This design was run with modified .lib files in place of the original ASAP7 PDK's. Gate delays, capacitances and power were changed (see the excerpt below), so these are not the results of the original ASAP7. The PDK's .lef, .gds and wire RC files are unchanged.

<file path="src/rtl/recursion_controller_if.sv">
// ---------------------------------------------------------------------------
// recursion_controller_if
//   Bundles the host handshake, the datapath strobes and the datapath status
//   lines of the recursion controller.
//   master : the controller side (drives ready/busy/finish/err/steps/strobes)
//   slave  : the host + datapath side (drives start and the status lines)
// Signals
//   start                       host request
//   ready, busy, finish, err    host status
//   steps[STEP_W]               CHECK visits in current/last run
//   load_init, updater, alu, res_updater, cal_res, poping, dont_check
//                               datapath strobes
//   updated, done, backtrack, cal_update
//                               datapath status
// ---------------------------------------------------------------------------
interface recursion_controller_if #(
  parameter int STEP_W = 10
);
  logic              start;
  logic              ready;
  logic              busy;
  logic              finish;
  logic              err;
  logic [STEP_W-1:0] steps;
  logic              load_init;
  logic              updater;
  logic              alu;
  logic              res_updater;
  logic              cal_res;
  logic              poping;
  logic              dont_check;
  logic              updated;
  logic              done;
  logic              backtrack;
  logic              cal_update;

  modport master (
    input  start, updated, done, backtrack, cal_update,
    output ready, busy, finish, err, steps,
           load_init, updater, alu, res_updater, cal_res, poping, dont_check
  );

  modport slave (
    output start, updated, done, backtrack, cal_update,
    input  ready, busy, finish, err, steps,
           load_init, updater, alu, res_updater, cal_res, poping, dont_check
  );
endinterface

</file>
<file path="src/rtl/recursion_controller.sv">
// ---------------------------------------------------------------------------
// recursion_controller
//   Command-issuing FSM for the memoised-recursion datapath computing
//   value[n] = 2*value[n-1] + 3*value[n-2], value[0] = value[1] = 1.
//   Sequences the datapath strobes, watches the status lines, reports
//   completion to the host and aborts runaway runs with a CHECK-visit watchdog.
// Parameters
//   MAX_STEPS  CHECK visits allowed per run before err is raised
//   STEP_W     width of the step counter (2**STEP_W > MAX_STEPS)
// Ports
//   clk   rising-edge clock
//   rst   synchronous, active-low reset (0 = reset)
//   bus   recursion_controller_if.master (host handshake, strobes, status)
// ---------------------------------------------------------------------------
module recursion_controller #(
  parameter int MAX_STEPS = 1023,
  parameter int STEP_W    = 10
) (
  input  logic                           clk,
  input  logic                           rst,
  recursion_controller_if.master         bus
);

  typedef enum logic [3:0] {
    S_IDLE,
    S_LOAD,
    S_CHECK,
    S_UPD,
    S_WUPD,
    S_EVAL,
    S_DESC,
    S_CALC,
    S_WCAL,
    S_POP,
    S_FIN,
    S_FAIL
  } state_t;

  // Old step value at which the CHECK visit being made is the last allowed one.
  localparam logic [STEP_W-1:0] LIMIT = STEP_W'(MAX_STEPS - 1);

  state_t            r_state;
  state_t            w_state_next;
  logic [STEP_W-1:0] r_steps;
  logic              w_accept;

  // A start is honoured only from IDLE or FAIL; anywhere else it is dropped.
  assign w_accept = bus.start && ((r_state == S_IDLE) || (r_state == S_FAIL));

  // State register and step counter.
  always_ff @(posedge clk) begin
    if (!rst) begin
      r_state <= S_IDLE;
      r_steps <= '0;
    end else begin
      r_state <= w_state_next;
      if (w_accept) begin
        r_steps <= '0;
      end else if ((r_state == S_CHECK) && (r_steps != '1)) begin
        // Saturating so a host readout never sees a wrapped count.
        r_steps <= r_steps + STEP_W'(1);
      end
    end
  end

  // Next-state logic.
  always_comb begin
    w_state_next = r_state;
    unique case (r_state)
      S_IDLE:  if (bus.start) w_state_next = S_LOAD;
      S_LOAD:  w_state_next = S_CHECK;
      S_CHECK: begin
        // done outranks the watchdog on the final allowed visit.
        if (bus.done)              w_state_next = S_FIN;
        else if (r_steps == LIMIT) w_state_next = S_FAIL;
        else                       w_state_next = S_UPD;
      end
      S_UPD:   w_state_next = S_WUPD;
      S_WUPD:  if (bus.updated) w_state_next = S_EVAL;
      S_EVAL:  w_state_next = bus.backtrack ? S_CALC : S_DESC;
      S_DESC:  w_state_next = S_CHECK;
      S_CALC:  w_state_next = S_WCAL;
      S_WCAL:  if (bus.cal_update) w_state_next = S_POP;
      S_POP:   w_state_next = S_CHECK;
      S_FIN:   w_state_next = S_IDLE;
      S_FAIL:  if (bus.start) w_state_next = S_LOAD;
      default: w_state_next = S_IDLE;
    endcase
  end

  // Moore output decode.
  always_comb begin
    bus.ready       = (r_state == S_IDLE);
    bus.busy        = (r_state != S_IDLE) && (r_state != S_FAIL);
    bus.finish      = (r_state == S_FIN);
    // FAIL is left only through an accepted start, so err clears exactly then.
    bus.err         = (r_state == S_FAIL);
    bus.steps       = r_steps;
    bus.load_init   = (r_state == S_LOAD);
    bus.updater     = (r_state == S_UPD);
    bus.alu         = (r_state == S_EVAL);
    bus.res_updater = (r_state == S_DESC);
    bus.cal_res     = (r_state == S_CALC);
    bus.poping      = (r_state == S_POP);
    // Mask the datapath done check until the stack size has been loaded.
    bus.dont_check  = (r_state == S_IDLE) || (r_state == S_LOAD) ||
                      (r_state == S_FIN)  || (r_state == S_FAIL);
  end

endmodule
</file>
<file path="src/flat_wrapper.sv">
// flat-port wrapper written by rule: the top's interface ports become plain ports
module recursion_controller_flat 
#(
  parameter int MAX_STEPS = 1023,
  parameter int STEP_W    = 10
)
  (clk, rst, bus_start, bus_updated, bus_done, bus_backtrack, bus_cal_update, bus_ready, bus_busy, bus_finish, bus_err, bus_steps, bus_load_init, bus_updater, bus_alu, bus_res_updater, bus_cal_res, bus_poping, bus_dont_check);
  recursion_controller_if #(.STEP_W(STEP_W)) bus_i ();
  input  logic clk;
  input  logic rst;
  input wire logic [$bits(bus_i.start)-1:0] bus_start;
  input wire logic [$bits(bus_i.updated)-1:0] bus_updated;
  input wire logic [$bits(bus_i.done)-1:0] bus_done;
  input wire logic [$bits(bus_i.backtrack)-1:0] bus_backtrack;
  input wire logic [$bits(bus_i.cal_update)-1:0] bus_cal_update;
  output wire logic [$bits(bus_i.ready)-1:0] bus_ready;
  output wire logic [$bits(bus_i.busy)-1:0] bus_busy;
  output wire logic [$bits(bus_i.finish)-1:0] bus_finish;
  output wire logic [$bits(bus_i.err)-1:0] bus_err;
  output wire logic [$bits(bus_i.steps)-1:0] bus_steps;
  output wire logic [$bits(bus_i.load_init)-1:0] bus_load_init;
  output wire logic [$bits(bus_i.updater)-1:0] bus_updater;
  output wire logic [$bits(bus_i.alu)-1:0] bus_alu;
  output wire logic [$bits(bus_i.res_updater)-1:0] bus_res_updater;
  output wire logic [$bits(bus_i.cal_res)-1:0] bus_cal_res;
  output wire logic [$bits(bus_i.poping)-1:0] bus_poping;
  output wire logic [$bits(bus_i.dont_check)-1:0] bus_dont_check;
  assign bus_i.start = bus_start;
  assign bus_i.updated = bus_updated;
  assign bus_i.done = bus_done;
  assign bus_i.backtrack = bus_backtrack;
  assign bus_i.cal_update = bus_cal_update;
  assign bus_ready = bus_i.ready;
  assign bus_busy = bus_i.busy;
  assign bus_finish = bus_i.finish;
  assign bus_err = bus_i.err;
  assign bus_steps = bus_i.steps;
  assign bus_load_init = bus_i.load_init;
  assign bus_updater = bus_i.updater;
  assign bus_alu = bus_i.alu;
  assign bus_res_updater = bus_i.res_updater;
  assign bus_cal_res = bus_i.cal_res;
  assign bus_poping = bus_i.poping;
  assign bus_dont_check = bus_i.dont_check;
  recursion_controller #(.MAX_STEPS(MAX_STEPS), .STEP_W(STEP_W)) u_core (.clk(clk), .rst(rst), .bus(bus_i));
endmodule
</file>
<file path="config.mk">
export PLATFORM = asap7
export DESIGN_NAME = recursion_controller_flat
export DESIGN_NICKNAME = d
export VERILOG_FILES = /design/src/rtl/recursion_controller_if.sv /design/src/rtl/recursion_controller.sv /design/src/flat_wrapper.sv
export SDC_FILE = /design/constraint.sdc
export NUM_CORES = 1
export LEC_CHECK = 0
export BC_NLDM_LIB_FILES = /design/modified/asap7sc7p5t_AO_RVT_FF_nldm_211120.lib /design/modified/asap7sc7p5t_INVBUF_RVT_FF_nldm_220122.lib /design/modified/asap7sc7p5t_OA_RVT_FF_nldm_211120.lib /design/modified/asap7sc7p5t_SIMPLE_RVT_FF_nldm_211120.lib /design/modified/asap7sc7p5t_SEQ_RVT_FF_nldm_220123.lib
export BUFFER_PORTS_ARGS = -buffer_cell BUFx4_ASAP7_75t_R
export CAP_MARGIN = 0
export CORE_ASPECT_RATIO = 0.7
export CORE_MARGIN = 3
export CORE_UTILIZATION = 52
export CORNER = BC
export DETAILED_ROUTE_END_ITERATION = 12
export GPL_ROUTABILITY_DRIVEN = 0
export PLACE_DENSITY = 0.8
export RECOVER_POWER = 100
export SYNTH_ARGS = -nofsm -noshare
export SYNTH_HDL_FRONTEND = slang
export SYNTH_SLANG_ARGS = --single-unit
</file>
<file path="constraint.sdc">
# times in ps, capacitances in fF
create_clock -name clk -period 190 [get_ports clk]
set_clock_uncertainty 10 [all_clocks]
set_input_delay 19 -clock clk [delete_from_list [all_inputs] [get_ports clk]]
set_output_delay 19 -clock clk [all_outputs]
set_load 1 [all_outputs]
</file>
<file path="asap7_excerpts/config.mk">
# Excerpt of asap7/config.mk
# A value set with ?= is a default, which the design's own settings replace.
export DONT_USE_CELLS          = *x1p*_ASAP7* *xp*_ASAP7*
export DONT_USE_CELLS          += SDF* ICG*
export IO_PLACER_H             ?= M4
export IO_PLACER_V             ?= M5
export MIN_ROUTING_LAYER       ?= M2
export MIN_CLK_ROUTING_LAYER   ?= M4
export MAX_ROUTING_LAYER       ?= M7
</file>
<file path="asap7_excerpts/tech.lef">
# Excerpt of asap7/lef/asap7_tech_1x_201209.lef
LAYER M2
  TYPE ROUTING ;
  DIRECTION HORIZONTAL ;
  WIDTH 0.018 ;
  PITCH 0.045 0.036 ;
END M2
LAYER M3
  TYPE ROUTING ;
  DIRECTION VERTICAL ;
  PITCH 0.036 ;
  WIDTH 0.018 ;
END M3
LAYER M4
  TYPE ROUTING ;
  DIRECTION HORIZONTAL ;
  PITCH 0.048 ;
  WIDTH 0.024 ;
END M4
LAYER M5
  TYPE ROUTING ;
  DIRECTION VERTICAL ;
  PITCH 0.048 ;
  WIDTH 0.024 ;
END M5
LAYER M6
  TYPE ROUTING ;
  DIRECTION HORIZONTAL ;
  PITCH 0.064 ;
  WIDTH 0.032 ;
END M6
LAYER M7
  TYPE ROUTING ;
  DIRECTION VERTICAL ;
  PITCH 0.064 ;
  WIDTH 0.032 ;
  TYPE ROUTING ;
  DIRECTION VERTICAL ;
END M7
# Excerpt of asap7/lef/asap7sc7p5t_28_R_1x_220121a.lef
SITE asap7sc7p5t
  CLASS CORE ;
  SIZE 0.054 BY 0.270 ;
END asap7sc7p5t
</file>
<file path="asap7_excerpts/setRC.tcl">
# Excerpt of asap7/setRC.tcl
# Resistance in kohm and capacitance in fF, per um of wire. Final timing uses extracted values instead.
set_layer_rc -layer M2 -resistance 4.62311E-02 -capacitance 1.84542E-01
set_layer_rc -layer M3 -resistance 3.63251E-02 -capacitance 1.53955E-01
set_layer_rc -layer M4 -resistance 2.03083E-02 -capacitance 1.89434E-01
set_layer_rc -layer M5 -resistance 1.93005E-02 -capacitance 1.71593E-01
set_layer_rc -layer M6 -resistance 1.18619E-02 -capacitance 1.76146E-01
set_layer_rc -layer M7 -resistance 1.25311E-02 -capacitance 1.47030E-01
set_wire_rc -signal -resistance 3.23151E-02 -capacitance 1.73323E-01
set_wire_rc -clock -resistance 5.13971E-02 -capacitance 1.44549E-01
</file>
<file path="asap7_excerpts/modified/cells.lib">
/* modified .lib: these are not the original PDK's values */
/* An excerpt, not the whole library; the values are the modified ones that the flow read. Cells:
   for some kinds of gate, the type with the most total area after synthesis of the first run. Some
   cells of the worst setup path after synthesis of the first run are included. Some of that path's
   arcs have their delay table, with only the index points near the path's slews and loads. Where
   several tables fit an arc's edges, the slowest sets its delay; tables that set no delay on this
   path are left out. The other tables are samples, cut to their first index points. All files have
   the units and conditions of the first. Other cells, attributes and tables are omitted. */
/* /design/modified/asap7sc7p5t_AO_RVT_FF_nldm_211120.lib (modified) */
library (asap7sc7p5t_AO_RVT_FF_nldm_211120) {
  delay_model : table_lookup;
  capacitive_load_unit (1,ff);
  leakage_power_unit : "1pW";
  time_unit : "1ps";
  voltage_unit : "1V";
  nom_voltage : 0.77;
  lu_table_template (delay_template_7x7_x1) {
    variable_1 : input_net_transition;
    variable_2 : total_output_net_capacitance;
  }
  cell (AO21x1_ASAP7_75t_R) {
    area : 0.08748;
    leakage_power () {
      value : 113.181;
    }
    pin (Y) {
      direction : output;
      function : "(A1 * A2) + (B)";
      timing () {
        related_pin : "A1";
        timing_sense : positive_unate;
        timing_type : combinational;
        cell_rise (delay_template_7x7_x1) {
          index_1 ("5, 10");
          index_2 ("0.72, 1.44");
          values ( \
            "10.9519, 12.9723", \
            "11.7317, 13.7554" \
          );
        }
      }
    }
    pin (A1) {
      direction : input;
      capacitance : 0.644808;
    }
    pin (A2) {
      direction : input;
      capacitance : 0.65954;
    }
    pin (B) {
      direction : input;
      capacitance : 0.659842;
    }
  }
}
/* /design/modified/asap7sc7p5t_INVBUF_RVT_FF_nldm_220122.lib (modified) */
library (asap7sc7p5t_INVBUF_RVT_FF_nldm_211120) {
  lu_table_template (delay_template_7x7_x1) {
    variable_1 : input_net_transition;
    variable_2 : total_output_net_capacitance;
  }
  power_lut_template (power_template_7x7_x1) {
    variable_1 : input_transition_time;
    variable_2 : total_output_net_capacitance;
  }
  cell (BUFx2_ASAP7_75t_R) {
    area : 0.0729;
    leakage_power () {
      value : 122.64;
    }
    pin (Y) {
      direction : output;
      function : "A";
    }
    pin (A) {
      direction : input;
      capacitance : 0.559731;
    }
  }
  cell (BUFx6f_ASAP7_75t_R) {
    area : 0.1458;
    pin (Y) {
      direction : output;
      function : "A";
      timing () {
        related_pin : "A";
        timing_sense : positive_unate;
        timing_type : combinational;
        cell_rise (delay_template_7x7_x1) {
          index_1 ("20, 40");
          index_2 ("2.88, 5.76, 11.52");
          values ( \
            "14.5259, 16.1501, 18.9285", \
            "17.8254, 19.4951, 22.3431" \
          );
        }
      }
    }
    pin (A) {
      direction : input;
      capacitance : 1.29317;
    }
  }
  cell (INVx1_ASAP7_75t_R) {
    area : 0.04374;
    leakage_power () {
      value : 54.7952;
    }
    pin (Y) {
      direction : output;
      function : "!A";
      timing () {
        related_pin : "A";
        timing_sense : negative_unate;
        timing_type : combinational;
        cell_rise (delay_template_7x7_x1) {
          index_1 ("5, 10");
          index_2 ("0.72, 1.44, 2.88");
          values ( \
            "2.77995, 3.83699, 5.90684", \
            "3.57106, 4.7371, 6.79763" \
          );
        }
      }
      internal_power () {
        related_pin : "A";
        rise_power (power_template_7x7_x1) {
          index_1 ("5, 10, 20");
          index_2 ("0.72, 1.44");
          values ( \
            "0.110841, 0.114156", \
            "0.106721, 0.108716", \
            "0.10816, 0.10894" \
          );
        }
      }
    }
    pin (A) {
      direction : input;
      capacitance : 0.512787;
    }
  }
}
/* /design/modified/asap7sc7p5t_OA_RVT_FF_nldm_211120.lib (modified) */
library (asap7sc7p5t_OA_RVT_FF_nldm_211120) {
  lu_table_template (delay_template_7x7_x1) {
    variable_1 : input_net_transition;
    variable_2 : total_output_net_capacitance;
  }
  power_lut_template (power_template_7x7_x1) {
    variable_1 : input_transition_time;
    variable_2 : total_output_net_capacitance;
  }
  cell (OA211x2_ASAP7_75t_R) {
    area : 0.11664;
    leakage_power () {
      value : 179.088;
    }
    pin (Y) {
      direction : output;
      function : "(A1 * B * C) + (A2 * B * C)";
      timing () {
        related_pin : "A1";
        timing_sense : positive_unate;
        timing_type : combinational;
        cell_rise (delay_template_7x7_x1) {
          index_1 ("5, 10, 20");
          index_2 ("1.44, 2.88");
          values ( \
            "11.0346, 12.6788", \
            "11.8439, 13.4335", \
            "13.4019, 15.0301" \
          );
        }
      }
      internal_power () {
        related_pin : "C";
        when : "(!A1 * A2 * B)";
        rise_power (power_template_7x7_x1) {
          index_1 ("5, 10, 20");
          index_2 ("1.44, 2.88, 5.76");
          values ( \
            "0.14996, 0.15388, 0.159914", \
            "0.148569, 0.152357, 0.158443", \
            "0.146843, 0.150043, 0.151909" \
          );
        }
      }
    }
    pin (A1) {
      direction : input;
      capacitance : 0.622341;
    }
    pin (A2) {
      direction : input;
      capacitance : 0.655982;
    }
    pin (B) {
      direction : input;
      capacitance : 0.50257;
    }
    pin (C) {
      direction : input;
      capacitance : 0.51435;
    }
  }
}
/* /design/modified/asap7sc7p5t_SIMPLE_RVT_FF_nldm_211120.lib (modified) */
library (asap7sc7p5t_SIMPLE_RVT_FF_nldm_250407) {
  lu_table_template (delay_template_7x7) {
    variable_1 : input_net_transition;
    variable_2 : total_output_net_capacitance;
  }
  cell (AND2x4_ASAP7_75t_R) {
    area : 0.1458;
    pin (Y) {
      direction : output;
      function : "(A * B)";
      timing () {
        related_pin : "B";
        timing_sense : positive_unate;
        timing_type : combinational;
        cell_rise (delay_template_7x7) {
          index_1 ("10, 20, 40");
          index_2 ("2.88, 5.76, 11.52");
          values ( \
            "15.3512, 17.8184, 22.0909", \
            "17.9037, 20.3854, 24.6564", \
            "21.2212, 23.7376, 28.084" \
          );
        }
      }
    }
    pin (A) {
      direction : input;
      capacitance : 1.28625;
    }
    pin (B) {
      direction : input;
      capacitance : 1.23952;
    }
  }
  cell (AND3x1_ASAP7_75t_R) {
    area : 0.08748;
    cell_leakage_power : 70.9305;
    leakage_power () {
      value : 70.9305;
    }
    pin (Y) {
      direction : output;
      function : "(A * B * C)";
    }
    pin (A) {
      direction : input;
      capacitance : 0.744787;
    }
    pin (B) {
      direction : input;
      capacitance : 0.69819;
    }
    pin (C) {
      direction : input;
      capacitance : 0.735775;
    }
  }
  cell (AND3x4_ASAP7_75t_R) {
    area : 0.20412;
    pin (Y) {
      direction : output;
      function : "(A * B * C)";
      timing () {
        related_pin : "B";
        timing_sense : positive_unate;
        timing_type : combinational;
        cell_rise (delay_template_7x7) {
          index_1 ("10, 20, 40");
          index_2 ("2.88, 5.76, 11.52");
          values ( \
            "21.1964, 24.1174, 28.9652", \
            "23.2728, 26.1852, 31.0349", \
            "26.4911, 29.4626, 34.4001" \
          );
        }
      }
    }
    pin (A) {
      direction : input;
      capacitance : 1.2372;
    }
    pin (B) {
      direction : input;
      capacitance : 1.18641;
    }
    pin (C) {
      direction : input;
      capacitance : 1.22686;
    }
  }
  cell (NAND2x1_ASAP7_75t_R) {
    area : 0.08748;
    cell_leakage_power : 100.041;
    leakage_power () {
      value : 100.041;
    }
    pin (Y) {
      direction : output;
      function : "(!A) + (!B)";
      timing () {
        related_pin : "A";
        timing_sense : negative_unate;
        timing_type : combinational;
        cell_rise (delay_template_7x7) {
          index_1 ("5, 10");
          index_2 ("0.72, 1.44");
          values ( \
            "7.59984, 9.56206", \
            "9.2061, 11.18" \
          );
        }
      }
    }
    pin (A) {
      direction : input;
      capacitance : 0.971082;
    }
    pin (B) {
      direction : input;
      capacitance : 0.972495;
    }
  }
  cell (NOR2x1_ASAP7_75t_R) {
    area : 0.08748;
    cell_leakage_power : 67.8919;
    leakage_power () {
      value : 67.8919;
    }
    pin (Y) {
      direction : output;
      function : "(!A * !B)";
      timing () {
        related_pin : "A";
        timing_sense : negative_unate;
        timing_type : combinational;
        cell_rise (delay_template_7x7) {
          index_1 ("5, 10, 20");
          index_2 ("0.72, 1.44");
          values ( \
            "5.76612, 7.3715", \
            "6.80184, 8.45846", \
            "8.13618, 10.1113" \
          );
        }
      }
    }
    pin (A) {
      direction : input;
      capacitance : 1.13302;
    }
    pin (B) {
      direction : input;
      capacitance : 1.14836;
    }
  }
  cell (OR5x1_ASAP7_75t_R) {
    area : 0.11664;
    cell_leakage_power : 77.4423;
    leakage_power () {
      value : 77.4423;
    }
    pin (Y) {
      direction : output;
      function : "(A) + (B) + (C) + (D) + (E)";
      timing () {
        related_pin : "A";
        timing_sense : positive_unate;
        timing_type : combinational;
        cell_rise (delay_template_7x7) {
          index_1 ("5, 10, 20");
          index_2 ("0.72, 1.44, 2.88");
          values ( \
            "7.75643, 9.14225, 11.6571", \
            "8.7393, 10.1249, 12.6458", \
            "10.3651, 11.7656, 14.2966" \
          );
        }
      }
    }
    pin (A) {
      direction : input;
      capacitance : 0.521953;
    }
    pin (B) {
      direction : input;
      capacitance : 0.48068;
    }
    pin (C) {
      direction : input;
      capacitance : 0.478836;
    }
    pin (D) {
      direction : input;
      capacitance : 0.47921;
    }
    pin (E) {
      direction : input;
      capacitance : 0.516717;
    }
  }
  cell (XNOR2x1_ASAP7_75t_R) {
    area : 0.17496;
    cell_leakage_power : 181.383;
    leakage_power () {
      value : 181.383;
    }
    pin (Y) {
      direction : output;
      function : "(A * B) + (!A * !B)";
      timing () {
        related_pin : "B";
        timing_sense : positive_unate;
        timing_type : combinational;
        when : "A";
        cell_rise (delay_template_7x7) {
          index_1 ("5, 10, 20");
          index_2 ("0.72, 1.44");
          values ( \
            "13.0332, 14.3491", \
            "13.8752, 15.1871", \
            "15.4422, 16.768" \
          );
        }
      }
    }
    pin (A) {
      direction : input;
      capacitance : 1.32816;
    }
    pin (B) {
      direction : input;
      capacitance : 1.3424;
    }
  }
}
/* /design/modified/asap7sc7p5t_SEQ_RVT_FF_nldm_220123.lib (modified) */
library (asap7sc7p5t_SEQ_RVT_FF_nldm_220123) {
  lu_table_template (delay_template_7x7) {
    variable_1 : input_net_transition;
    variable_2 : total_output_net_capacitance;
  }
  power_lut_template (passive_power_template_7x1) {
    variable_1 : input_transition_time;
  }
  cell (DFFHQNx1_ASAP7_75t_R) {
    area : 0.2916;
    leakage_power () {
      value : 242.624;
    }
    pin (QN) {
      direction : output;
      function : "IQN";
      timing () {
        related_pin : "CLK";
        timing_sense : non_unate;
        timing_type : rising_edge;
        cell_rise (delay_template_7x7) {
          index_1 ("5, 10");
          index_2 ("1.44, 2.88");
          values ( \
            "36.7153, 42.1076", \
            "38.2331, 43.6315" \
          );
        }
      }
    }
    pin (CLK) {
      direction : input;
      capacitance : 0.480249;
      internal_power () {
        when : "(!D * !QN)";
        fall_power (passive_power_template_7x1) {
          index_1 ("5, 10, 20");
          values ( \
            "0.554753, 0.550275, 0.54629" \
          );
        }
      }
    }
    pin (D) {
      direction : input;
      capacitance : 0.571642;
    }
    ff (IQN,IQNN) {
      clocked_on : "CLK";
      next_state : "!D";
    }
  }
}
</file>
Results with the modified .lib:
Use of the excerpt's cells after synthesis of the first run
{"cell": "DFFHQNx1", "n": 14, "total_area_um2": 4.082}
{"cell": "INVx1", "n": 20, "total_area_um2": 0.875}
{"cell": "OA211x2", "n": 6, "total_area_um2": 0.700}
{"cell": "AND3x1", "n": 7, "total_area_um2": 0.612}
{"cell": "NOR2x1", "n": 7, "total_area_um2": 0.612}
{"cell": "XNOR2x1", "n": 3, "total_area_um2": 0.525}
{"cell": "OR5x1", "n": 4, "total_area_um2": 0.467}
{"cell": "AO21x1", "n": 3, "total_area_um2": 0.262}
{"cell": "NAND2x1", "n": 3, "total_area_um2": 0.262}
{"cell": "AND3x4", "n": 1, "total_area_um2": 0.204}
{"cell": "AND2x4", "n": 1, "total_area_um2": 0.146}
{"cell": "BUFx2", "n": 2, "total_area_um2": 0.146}
{"cell": "BUFx6f", "n": 1, "total_area_um2": 0.146}
{"cell": "types not in the excerpt (18)", "n": 41, "total_area_um2": 4.345}
{"cell": "total", "n": 113, "total_area_um2": 13.384}

Slew, load and delay along the worst setup path after synthesis of the first run
No wires, ideal clock.
{"block": "synth_launch", "path_kind": "register to register", "launch_clk_at_ps": 0.0}
{"cell": "DFFHQNx1", "pins": "CLK->QN", "edges": "rise->rise", "input_slew_ps": 0.0, "fanout": 2, "output_load_fF": 2.44, "cell_delay_ps": 38.9, "t_out_ps": 38.9}
{"cell": "BUFx6f", "pins": "A->Y", "edges": "rise->rise", "input_slew_ps": 23.1, "fanout": 10, "output_load_fF": 7.82, "cell_delay_ps": 17.7, "t_out_ps": 56.6}
{"cell": "AND4x2", "pins": "D->Y", "edges": "rise->rise", "input_slew_ps": 11.0, "fanout": 5, "output_load_fF": 4.44, "cell_delay_ps": 32.8, "t_out_ps": 89.4}
{"cell": "AND3x4", "pins": "B->Y", "edges": "rise->rise", "input_slew_ps": 21.4, "fanout": 2, "output_load_fF": 1.99, "cell_delay_ps": 22.6, "t_out_ps": 112.0}
{"cell": "XNOR2x1", "pins": "B->Y", "edges": "rise->rise", "input_slew_ps": 9.0, "fanout": 1, "output_load_fF": 1.24, "cell_delay_ps": 14.7, "t_out_ps": 126.7}
{"cell": "AND2x4", "pins": "B->Y", "edges": "rise->rise", "input_slew_ps": 16.6, "fanout": 1, "output_load_fF": 0.57, "cell_delay_ps": 15.0, "t_out_ps": 141.7}
{"block": "synth_path_end", "arrival_ps": 141.7, "required_time_ps": 165.3, "path_slack_ps": 23.5}

Results with the modified .lib:
==> results by group, run 1 <==
Drt
  – Count of routing violations after the opening detailed-route iteration: 19
  – 1st-pass router iterations: 4
  – Post-detailed-routing wire length: roughly 340 µm
  – Vias/cell: about 6.4
  – Vias: between 1000 and 1500
  – Detailed-route wire length per cell: 1.90 µm
  – Number of nets with antenna violations after routing: 0
  – Residual DRC: 0

Run
  – Max-cap check violation count: 0

Worst setup path
  – Critical Path Source Type: flip-flop
  – Maximum net fanout on the critical path: 6
  – Worst stage delay on the critical path: around 53 ps
  – Reg2Reg Depth: 5
  – Classification of the worst setup path: reg -> out
  – Cells along the critical path: NOR2x1 > AND3x4 > NOR2x2 > BUFx4
  – Cell with the largest stage delay on the worst path: DFFHQNx1
  – Data required time at the worst endpoint: ~160 ps
  – Critical R2R Launch: u_core.r_state[3]$_SDFFE_PN0P_
  – Capture point of the worst reg-to-reg path: u_core.bus.steps[1]$_SDFFE_PP0P_
  – Crit end category: output port
  – Register-to-register setup slack: slightly above 20 ps
  – Critical path data arrival time: ~160 ps

Min path
  – Hold path cells: 3
  – Path category of the worst min-delay check: in -> reg
  – Hold-critical path endpoint: u_core.r_state[2]$_SDFFE_PN0P_
  – Worst hold start: rst

Logic synthesis
  – Netlist Area Pre-Place: around 13 µm²
  – Synthesized-area fraction occupied by ao, oa, aoi and oai cells: 0.151
  – Ys Warns: 1
  – Number of distinct standard cells referenced by the synthesized netlist: 31
  – Share of synthesized cell area in and, or, nand and nor gates: 0.394
  – Synthesized netlist cell count: approximately 110
  – Mean Syn Cell Area: 0.118 µm²
  – Leading register cell type out of synthesis: DFFHQNx1
  – Largest family of logic cells by synthesized area: simple AND/OR/NAND/NOR gates
  – Adder-cell share of the synthesized area: 0
  – Sequential fraction of the synthesis area: 0.305
  – Post-synth ARST share: 0
  – Count of state elements after synthesis: 14
  – Fraction of synthesized cell area in xor and xnor cells: 0.0512
  – Number of nets produced by synthesis: 120

Global routing
  – Tot GR Track Use: 0.0323
  – Wire length of the first global-routing pass: a little over 500 µm
  – Maximum number of pins on one net before global-route repair: 15
  – Vias in the first global route: 1008
  – Gr ovfl total: 0

Run status
  – Outcome: complete, no violations

Clock network
  – Clock slew at reported path FFs: 16 ps
  – Clock Latency Late Sink: 29 ps
  – CTS tree: built
  – Root Buffer Master: BUFx2
  – Number of buffers inserted during clock tree synthesis: 3
  – Longest Clk Path Bufs: 2
  – CTS sink cnt: 14
  – H-tree level count: 1

Finish
  – Diode insertion count for antenna repair: 0
  – Finished Layout Cells: about 180
  – Relative area change from synthesis to final layout: 32.4%
  – Utilization after layout: 0.782
  – Final Instance Area: between 15 and 20 µm²
  – Most common cell after layout, fill and taps aside: BUFx4
  – Most frequent cells in the layout: BUFx4 (27), INVx1 (21), DFFHQNx1 (14), BUFx2 (8)
  – Fill cells: approximately 120
  – Layout cell share with drive strength beyond 1: 0.436
  – Number of nets at the end of the flow: between 150 and 200

Floorplan
  – Vertical extent of the die: around 10 µm
  – Area of the die: 124 µm²
  – Number of ports placed on the die boundary: 28
  – Starting density of the core: 0.591
  – Core area: about 23 µm²
  – Row count: 14
  – DIE WIDTH: around 12 µm

STA
  – Fin Setup TNS: 0 ps
  – Final period utilization: 0.977
  – Minimum period implied by the final worst setup slack: between 150 and 200 ps
  – Slew @ Worst Pin: between 40 and 50 ps
  – Highest clock rate: around 5400 MHz
  – Final hold vios: 0
  – Max_slew headroom: 0.871
  – Final-report setup violation count: 0
  – Final Slew Violations: 0
  – RSZ-0062 raised after global routing: no

Pwr
  – Power density cells: 26800 nW/µm²
  – Overall power of the completed layout: 0.475 mW
  – Static leakage power: 17.2 nW
  – Max VDD drop: approximately 5.6 mV

Place
  – Number of cells after detailed placement: 170
  – Count of buffers inserted at the top-level ports: 27
  – Post-DP HPWL: approximately 290 µm
  – Area post-placement: ~17 µm²
[cells by family (layout without fill, tap and decap cells)]
kind of cell | Yosys count | count (layout)
AO/OA/AOI/OAI | 18 | 18
flip-flops | 14 | 14
XOR/XNOR | 4 | 4
buffers and inverters | 25 | 61
AND/OR/NAND/NOR | 52 | 52
[where the power goes]
part	internal (mW)	leakage, nW	switching (mW)	total [mW]
Clock	0.0184	0.184	0.0318	0.0503
Sequential	0.105	3.70	0.0191	0.124
Combinational	0.146	13.3	0.155	0.301
[worst max path at each step]
stage	from	slack, ps	endpoint
6_report	u_core.r_state[0]$_SDFFE_PN0P_	4	bus_busy
5_1_grt	u_core.r_state[0]$_SDFFE_PN0P_	0.8	bus_busy
4_1_cts	u_core.r_state[3]$_SDFFE_PN0P_	1	bus_busy
3_5_place_dp	u_core.r_state[0]$_SDFFE_PN0P_	26	u_core.r_state[3]$_SDFFE_PN0P_
3_3_place_gp	u_core.r_state[2]$_SDFFE_PN0P_	29	u_core.bus.steps[6]$_SDFFE_PP0P_
2_1_floorplan	u_core.r_state[0]$_SDFFE_PN0P_	24	u_core.bus.steps[1]$_SDFFE_PP0P_
[state kept, by name (all words and copies together), names as in the netlist]
name              flops
u_core.r_state        4
u_core.bus.steps     10
[cell usage after synthesis, types with 4 or more instances]
| cell type | count | area, µm² |
|---|---|---|
| AND2x2 | 6 | 0.525 |
| AND3x1 | 7 | 0.612 |
| AND4x2 | 5 | 0.583 |
| DFFHQNx1 | 14 | 4.08 |
| INVx1 | 20 | 0.875 |
| NOR2x1 | 7 | 0.612 |
| OA211x2 | 6 | 0.700 |
| OR3x1 | 5 | 0.437 |
| OR4x1 | 4 | 0.408 |
| OR5x1 | 4 | 0.467 |
[metrics by stage]
step | worst slack, ps | hold WS [ps]
after floorplan | 23.5 | 5.23
after global placement | 29.2 | 24.2
after detailed placement | 26.0 | 24.3
after CTS | 1.39 | 3.49
after global routing | 0.846 | 2.49
final | 4.44 | 2.81
[worst max-delay path, delay by kind of cell, from the launching register on]
family                 cells  cell delay [ps]
AND/OR/NAND/NOR            3               57
buffers and inverters      1               17
flip-flops                 1               53
[repair_timing]
item / 4_1_cts / 5_1_grt
setup buffers: 0 / 3
resized for setup: 0 / 1
hold buffers: 1 / 0
endpoints found under the setup margin: 0 / 2
endpoints found under the hold margin: 2 / 0
[per-layer routing]
metal / track usage / routed length [µm] / vias up
M4: 0.0222 / 39 / 20
M2: 0.0725 / 138 / 577
M6: 0 / 0 / 0
M5: 0.00820 / 19 / 0
M7: 0 / 0 / -
M3: 0.0545 / 139 / 71
M1: - / - / 467
[area by class of cell]
class | instances | area, µm² | area share
inverters | 21 | 0.919 | 0.0519
well taps | 28 | 0.816 | 0.0461
flip-flops and latches | 14 | 4.08 | 0.230
repair buffers | 37 | 3.62 | 0.204
clock buffers | 3 | 0.219 | 0.0123
multi-input cells | 74 | 8.06 | 0.455
Note: power is estimated with default switching activity, not from simulation.
==> run 2: changes to the inputs <==
- CORE_UTILIZATION: 52 -> 47
- PLACE_DENSITY: 0.8 -> 0.76
- clock period: 190 -> 170 ps (I/O delays scaled with it)
Results with the modified .lib:
==> results by group, run 2 (synthesis gave the netlist of run 1 again) <==
Drt
  – Routed length on M4: roughly 50 µm
  – Vias: roughly 1200
  – Detailed-route wire length per cell: between 1.5 and 2 µm
  – Count of routing violations after the opening detailed-route iteration: 22
  – Residual DRC: 0
  – Vias/cell: between 6 and 7
  – Number of nets with antenna violations after routing: 0
  – Post-detailed-routing wire length: approximately 370 µm
  – 1st-pass router iterations: 4
  – Amount of wire on M3 after detailed routing: about 170 µm
  – DRT M2 WL: ~130 µm

Global routing
  – Wire length of the first global-routing pass: around 570 µm
  – Tot GR Track Use: 0.0347
  – Maximum number of pins on one net before global-route repair: 11
  – Vias in the first global route: approximately 1200
  – Gr ovfl total: 0

Worst setup path
  – Data required time at the worst endpoint: approximately 140 ps
  – Worst stage delay on the critical path: roughly 52 ps
  – Critical Path Source Type: flip-flop
  – Classification of the worst setup path: reg -> out
  – Cells along the critical path: BUFx3 > AND4x2 > NOR2x2 > BUFx6f
  – Maximum net fanout on the critical path: 5
  – Combined buffer and inverter count along the critical path: 2
  – Critical path data arrival time: about 150 ps
  – Cell with the largest stage delay on the worst path: DFFHQNx2
  – Crit end category: output port
  – Top delay family on crit path: flip-flops

Finish
  – Diode insertion count for antenna repair: 0
  – Most frequent cells in the layout: BUFx4 (22), INVx1 (18), BUFx3 (13), DFFHQNx1 (13), BUFx2 (12)
  – Most common cell after layout, fill and taps aside: BUFx4
  – Register area: slightly above 4 µm²
  – Final Instance Area: around 19 µm²
  – Multi-input logic area: about 8.2 µm²
  – Finished Layout Cells: 193
  – Relative area change from synthesis to final layout: 43.5%
  – Number of flip-flops under the largest register name: 10
  – Fill cells: ~140
  – Number of nets at the end of the flow: around 170
  – Layout cell share with drive strength beyond 1: 0.528

STA
  – Final Hold Slack: roughly 3.4 ps
  – Fin Setup TNS: -17.7 ps
  – Final-report setup violation count: 6
  – Minimum period implied by the final worst setup slack: 174 ps
  – Slew @ Worst Pin: ~36 ps
  – Highest clock rate: ~5700 MHz
  – Final setup slack of the worst path: -4.29 ps
  – Final hold vios: 0
  – RSZ-0062 raised after global routing: yes
  – Final Slew Violations: 0
  – Max_slew headroom: 0.887
  – Final period utilization: 1.03

Place
  – Number of cells after detailed placement: approximately 180
  – Area post-placement: 17.7 µm²
  – Post-DP HPWL: ~310 µm
  – Worst Setup Slack post-DPL: 6.78 ps
  – Count of buffers inserted at the top-level ports: 27

Clock network
  – Longest Clk Path Bufs: 2
  – H-tree level count: 1
  – Clock Latency Late Sink: 30 ps
  – CTS tree: built
  – Number of buffers inserted during clock tree synthesis: 3
  – CTS sink cnt: 14
  – Root Buffer Master: BUFx2
  – Clock slew at reported path FFs: 18 ps

Min path
  – Path category of the worst min-delay check: in -> reg

Floorplan
  – Number of ports placed on the die boundary: 28
  – Row count: 15
  – Vertical extent of the die: about 10 µm
  – Area of the die: 130 µm²
  – Core area: 25.6 µm²
  – Starting density of the core: 0.523
  – DIE WIDTH: approximately 12 µm

Pwr
  – Fraction of power consumed by combinational cells: 0.672
  – Static leakage power: around 20 nW
  – Power density cells: around 31000 nW/µm²
  – Internal power: around 0.34 mW
  – Share of total power consumed by net switching: 0.428
  – Sequential share of power: 0.224
  – Max VDD drop: 7.61 mV
  – Clock network fraction of design power: 0.104
  – Power spent charging and discharging nets: 0.257 mW

Run
  – Max-cap check violation count: 0

Run status
  – Outcome: finished, violations left
  – Failing checks: negative setup slack
-- run 2: layout make-up --
type	instances	share of cell area
Clock buffer	3	0.0114
Clock inverter	1	0.00304
Inverter	21	0.0509
Multi-Input combinational cell	74	0.424
Sequential cell	14	0.213
Tap cell	30	0.0456
Timing Repair Buffer	50	0.251
-- run 2: worst paths after layout --
| kind | startpoint | to | slack, ps | depth (start not counted) |
|---|---|---|---|---|
| min reg2reg | u_core.bus.steps[9]$_SDFFE_PP0P_ | u_core.bus.steps[9]$_SDFFE_PP0P_ | 33 | 2 |
| min | bus_start | u_core.bus.steps[9]$_SDFFE_PP0P_ | 3 | 4 |
| max | u_core.r_state[0]$_SDFFE_PN0P_ | bus_busy | -4 | 4 |
| max reg2reg | u_core.r_state[2]$_SDFFE_PN0P_ | u_core.r_state[3]$_SDFFE_PN0P_ | -0.9 | 8 |
-- run 2: metal layers --
| metal | up-vias | track usage | share of wire |
|---|---|---|---|
| M1 | 495 | - | - |
| M2 | 617 | 0.0699 | 0.36 |
| M3 | 79 | 0.0645 | 0.45 |
| M4 | 23 | 0.0235 | 0.13 |
| M5 | 0 | 0.0115 | 0.053 |
| M6 | 0 | 0 | 0 |
| M7 | - | 0 | 0 |
-- run 2: worst min-delay path: stages --
cell and delay (ps):
BUFx4 15, INVx1 3, OA21x2 13, OA21x2 8
-- run 2: metrics by stage --
step,utilization,total power [mW]
after global routing,0.750,0.622
after global placement,0.691,0.482
final,0.750,0.599
after CTS,0.735,0.592
after detailed placement,0.691,0.487
after floorplan,-,0.375
-- run 2: repair_timing --
item	CTS	global route
hold buffers	2	0
setup endpoints to repair	10	10
hold endpoints to repair	3	0
setup buffers	6	4
resized for setup	8	7
pin swaps	4	4
-- run 2: power by group through the flow --
| stage | logic (mW) | registers [mW] | clock network (mW) |
|---|---|---|---|
| 6_report | 0.402 | 0.134 | 0.0626 |
| 5_1_grt | 0.421 | 0.135 | 0.0671 |
| 4_1_cts | 0.395 | 0.133 | 0.0635 |
| 3_5_place_dp | 0.346 | 0.141 | 0 |
| 3_3_place_gp | 0.342 | 0.140 | 0 |
| 2_1_floorplan | 0.236 | 0.139 | 0 |
==> run 3: changes to the inputs <==
- CORE_UTILIZATION: 47 -> 49
- CTS_BUF_LIST: not set -> BUFx8_ASAP7_75t_R
- PLACE_DENSITY: 0.76 -> 0.79
Results with the modified .lib:
==> results by group, run 3 (synthesis gave the netlist of run 1 again) <==
Worst setup path
  – Crit end category: output port
  – Classification of the worst setup path: reg -> out
  – Data required time at the worst endpoint: 143 ps
  – Maximum net fanout on the critical path: 6
  – Critical path data arrival time: approximately 140 ps
  – Critical R2R Launch: u_core.r_state[2]$_SDFFE_PN0P_
  – Capture point of the worst reg-to-reg path: u_core.r_state[3]$_SDFFE_PN0P_
  – Critical Path Source Type: flip-flop
  – Reg2Reg Depth: 7
  – Register-to-register setup slack: ~3.8 ps

Pwr
  – Max VDD drop: around 10 mV
  – Overall power of the completed layout: 0.695 mW
  – Static leakage power: roughly 22 nW
  – Power density cells: approximately 35000 nW/µm²

Floorplan
  – Vertical extent of the die: roughly 10 µm
  – DIE WIDTH: 12.2 µm
  – Starting density of the core: 0.532
  – Core area: roughly 25 µm²
  – Number of ports placed on the die boundary: 28
  – Area of the die: 127 µm²
  – Row count: 15

Min path
  – Worst hold start: rst
  – Path category of the worst min-delay check: in -> reg
  – Hold path cells: 3
  – Hold-critical path endpoint: u_core.r_state[2]$_SDFFE_PN0P_

STA
  – Final Slew Violations: 0
  – Highest clock rate: between 5000 and 6000 MHz
  – Final-report setup violation count: 1
  – Final hold vios: 0
  – Final period utilization: 1.01
  – Final setup slack of the worst path: -1.40 ps
  – Max_slew headroom: 0.885
  – Slew @ Worst Pin: between 30 and 40 ps
  – RSZ-0062 raised after global routing: yes
  – Minimum period implied by the final worst setup slack: 171 ps
  – Fin Setup TNS: -1.40 ps

Place
  – Worst Setup Slack post-DPL: 7.48 ps
  – Count of buffers inserted at the top-level ports: 27
  – Post-DP HPWL: 293 µm
  – Area post-placement: 17.6 µm²

Drt
  – Residual DRC: 0
  – Post-detailed-routing wire length: around 380 µm
  – Vias: 1286
  – 1st-pass router iterations: 2
  – Number of nets with antenna violations after routing: 0
  – Vias/cell: ~6.6
  – Detailed-route wire length per cell: approximately 2.0 µm
  – Count of routing violations after the opening detailed-route iteration: 30

Global routing
  – Vias in the first global route: between 1000 and 1500
  – Maximum number of pins on one net before global-route repair: 11
  – Wire length of the first global-routing pass: between 500 and 600 µm
  – Gr ovfl total: 0
  – Tot GR Track Use: 0.0340

Finish
  – Most common cell after layout, fill and taps aside: BUFx4
  – Diode insertion count for antenna repair: 0
  – Final Instance Area: ~20 µm²
  – Most frequent cells in the layout: BUFx4 (21), INVx1 (19), BUFx3 (13), DFFHQNx1 (13)
  – Layout cell share with drive strength beyond 1: 0.530
  – Relative area change from synthesis to final layout: 50.2%
  – Number of flip-flops under the largest register name: 10
  – Number of nets at the end of the flow: 172
  – Utilization after layout: 0.799

Run
  – Max-cap check violation count: 0

Clock network
  – H-tree level count: 1
  – Clock slew at reported path FFs: just over 9 ps
  – CTS sink cnt: 14
  – CTS tree: built
  – Root Buffer Master: BUFx8
  – Number of buffers inserted during clock tree synthesis: 3
  – Clock Latency Late Sink: between 30 and 40 ps
  – Longest Clk Path Bufs: 2

Run status
  – Failing checks: negative setup slack
  – Outcome: finished, violations left
-- run 3: cell count changes in the layout (fill, tap and decap cells not counted) --
cell / change
BUFx2: -7
INVx1: +1
NAND2x2: +1
BUFx12f: +1
BUFx8: +3
INVx3: -1
BUFx6f: +4
NAND2x1: -1
BUFx4f: +1
BUFx4: -1
-- run 3: layer usage --
metal  vias up  track usage  routed length [µm]
M7           -            0                   0
M6           0            0                   0
M5           0      0.00727                  15
M4          20       0.0225                  56
M3         120       0.0641                 176
M2         650       0.0714                 131
M1         496            -                   -
-- run 3: how the worst max path moves through the flow --
stage,from,end,cells past startpoint
after global placement,u_core.r_state[0]$_SDFFE_PN0P_,u_core.r_state[3]$_SDFFE_PN0P_,6
after CTS,u_core.r_state[0]$_SDFFE_PN0P_,bus_res_updater,5
after global routing,u_core.r_state[2]$_SDFFE_PN0P_,bus_busy,4
after floorplan,u_core.r_state[0]$_SDFFE_PN0P_,u_core.bus.steps[1]$_SDFFE_PP0P_,5
final,u_core.r_state[0]$_SDFFE_PN0P_,bus_busy,4
after detailed placement,u_core.r_state[0]$_SDFFE_PN0P_,u_core.r_state[3]$_SDFFE_PN0P_,6
-- run 3: critical path, stage by stage, from the launching register on --
cell	delay (ps)
DFFHQNx2	55
NOR2x2	14
AND3x4	22
NOR2x2	8
BUFx6f	12
-- run 3: stage by stage --
step	std cells	hold slack (ps)
floorplan	113	3.23
global placement	177	22.3
detailed placement	177	22.3
CTS	189	0.793
global route	194	0.627
finish	194	0.483
-- run 3: area by class of cell --
cell class                 count  area, µm²
clock buffer                   3      0.525
timing repair buffer          51       5.39
tap                           30      0.875
clock inverter                 1     0.0583
fill                         114       5.04
inverter                      21      0.948
sequential                    14       4.10
multi-input combinational     74       8.21
-- run 3: power breakdown --
part	leakage, nW	switching [mW]	total [mW]	internal [mW]
Combinational	17.4	0.207	0.443	0.236
Sequential	3.76	0.0213	0.140	0.119
Clock	0.699	0.0426	0.113	0.0700
-- run 3: timing repair --
| item | 4_1_cts | 5_1_grt |
|---|---|---|
| setup buffers | 7 | 6 |
| hold buffers | 1 | 0 |
| resized for setup | 7 | 13 |
| endpoints found under the hold margin | 3 | 0 |
| endpoints found under the setup margin | 8 | 9 |
| pin swaps | 1 | 7 |
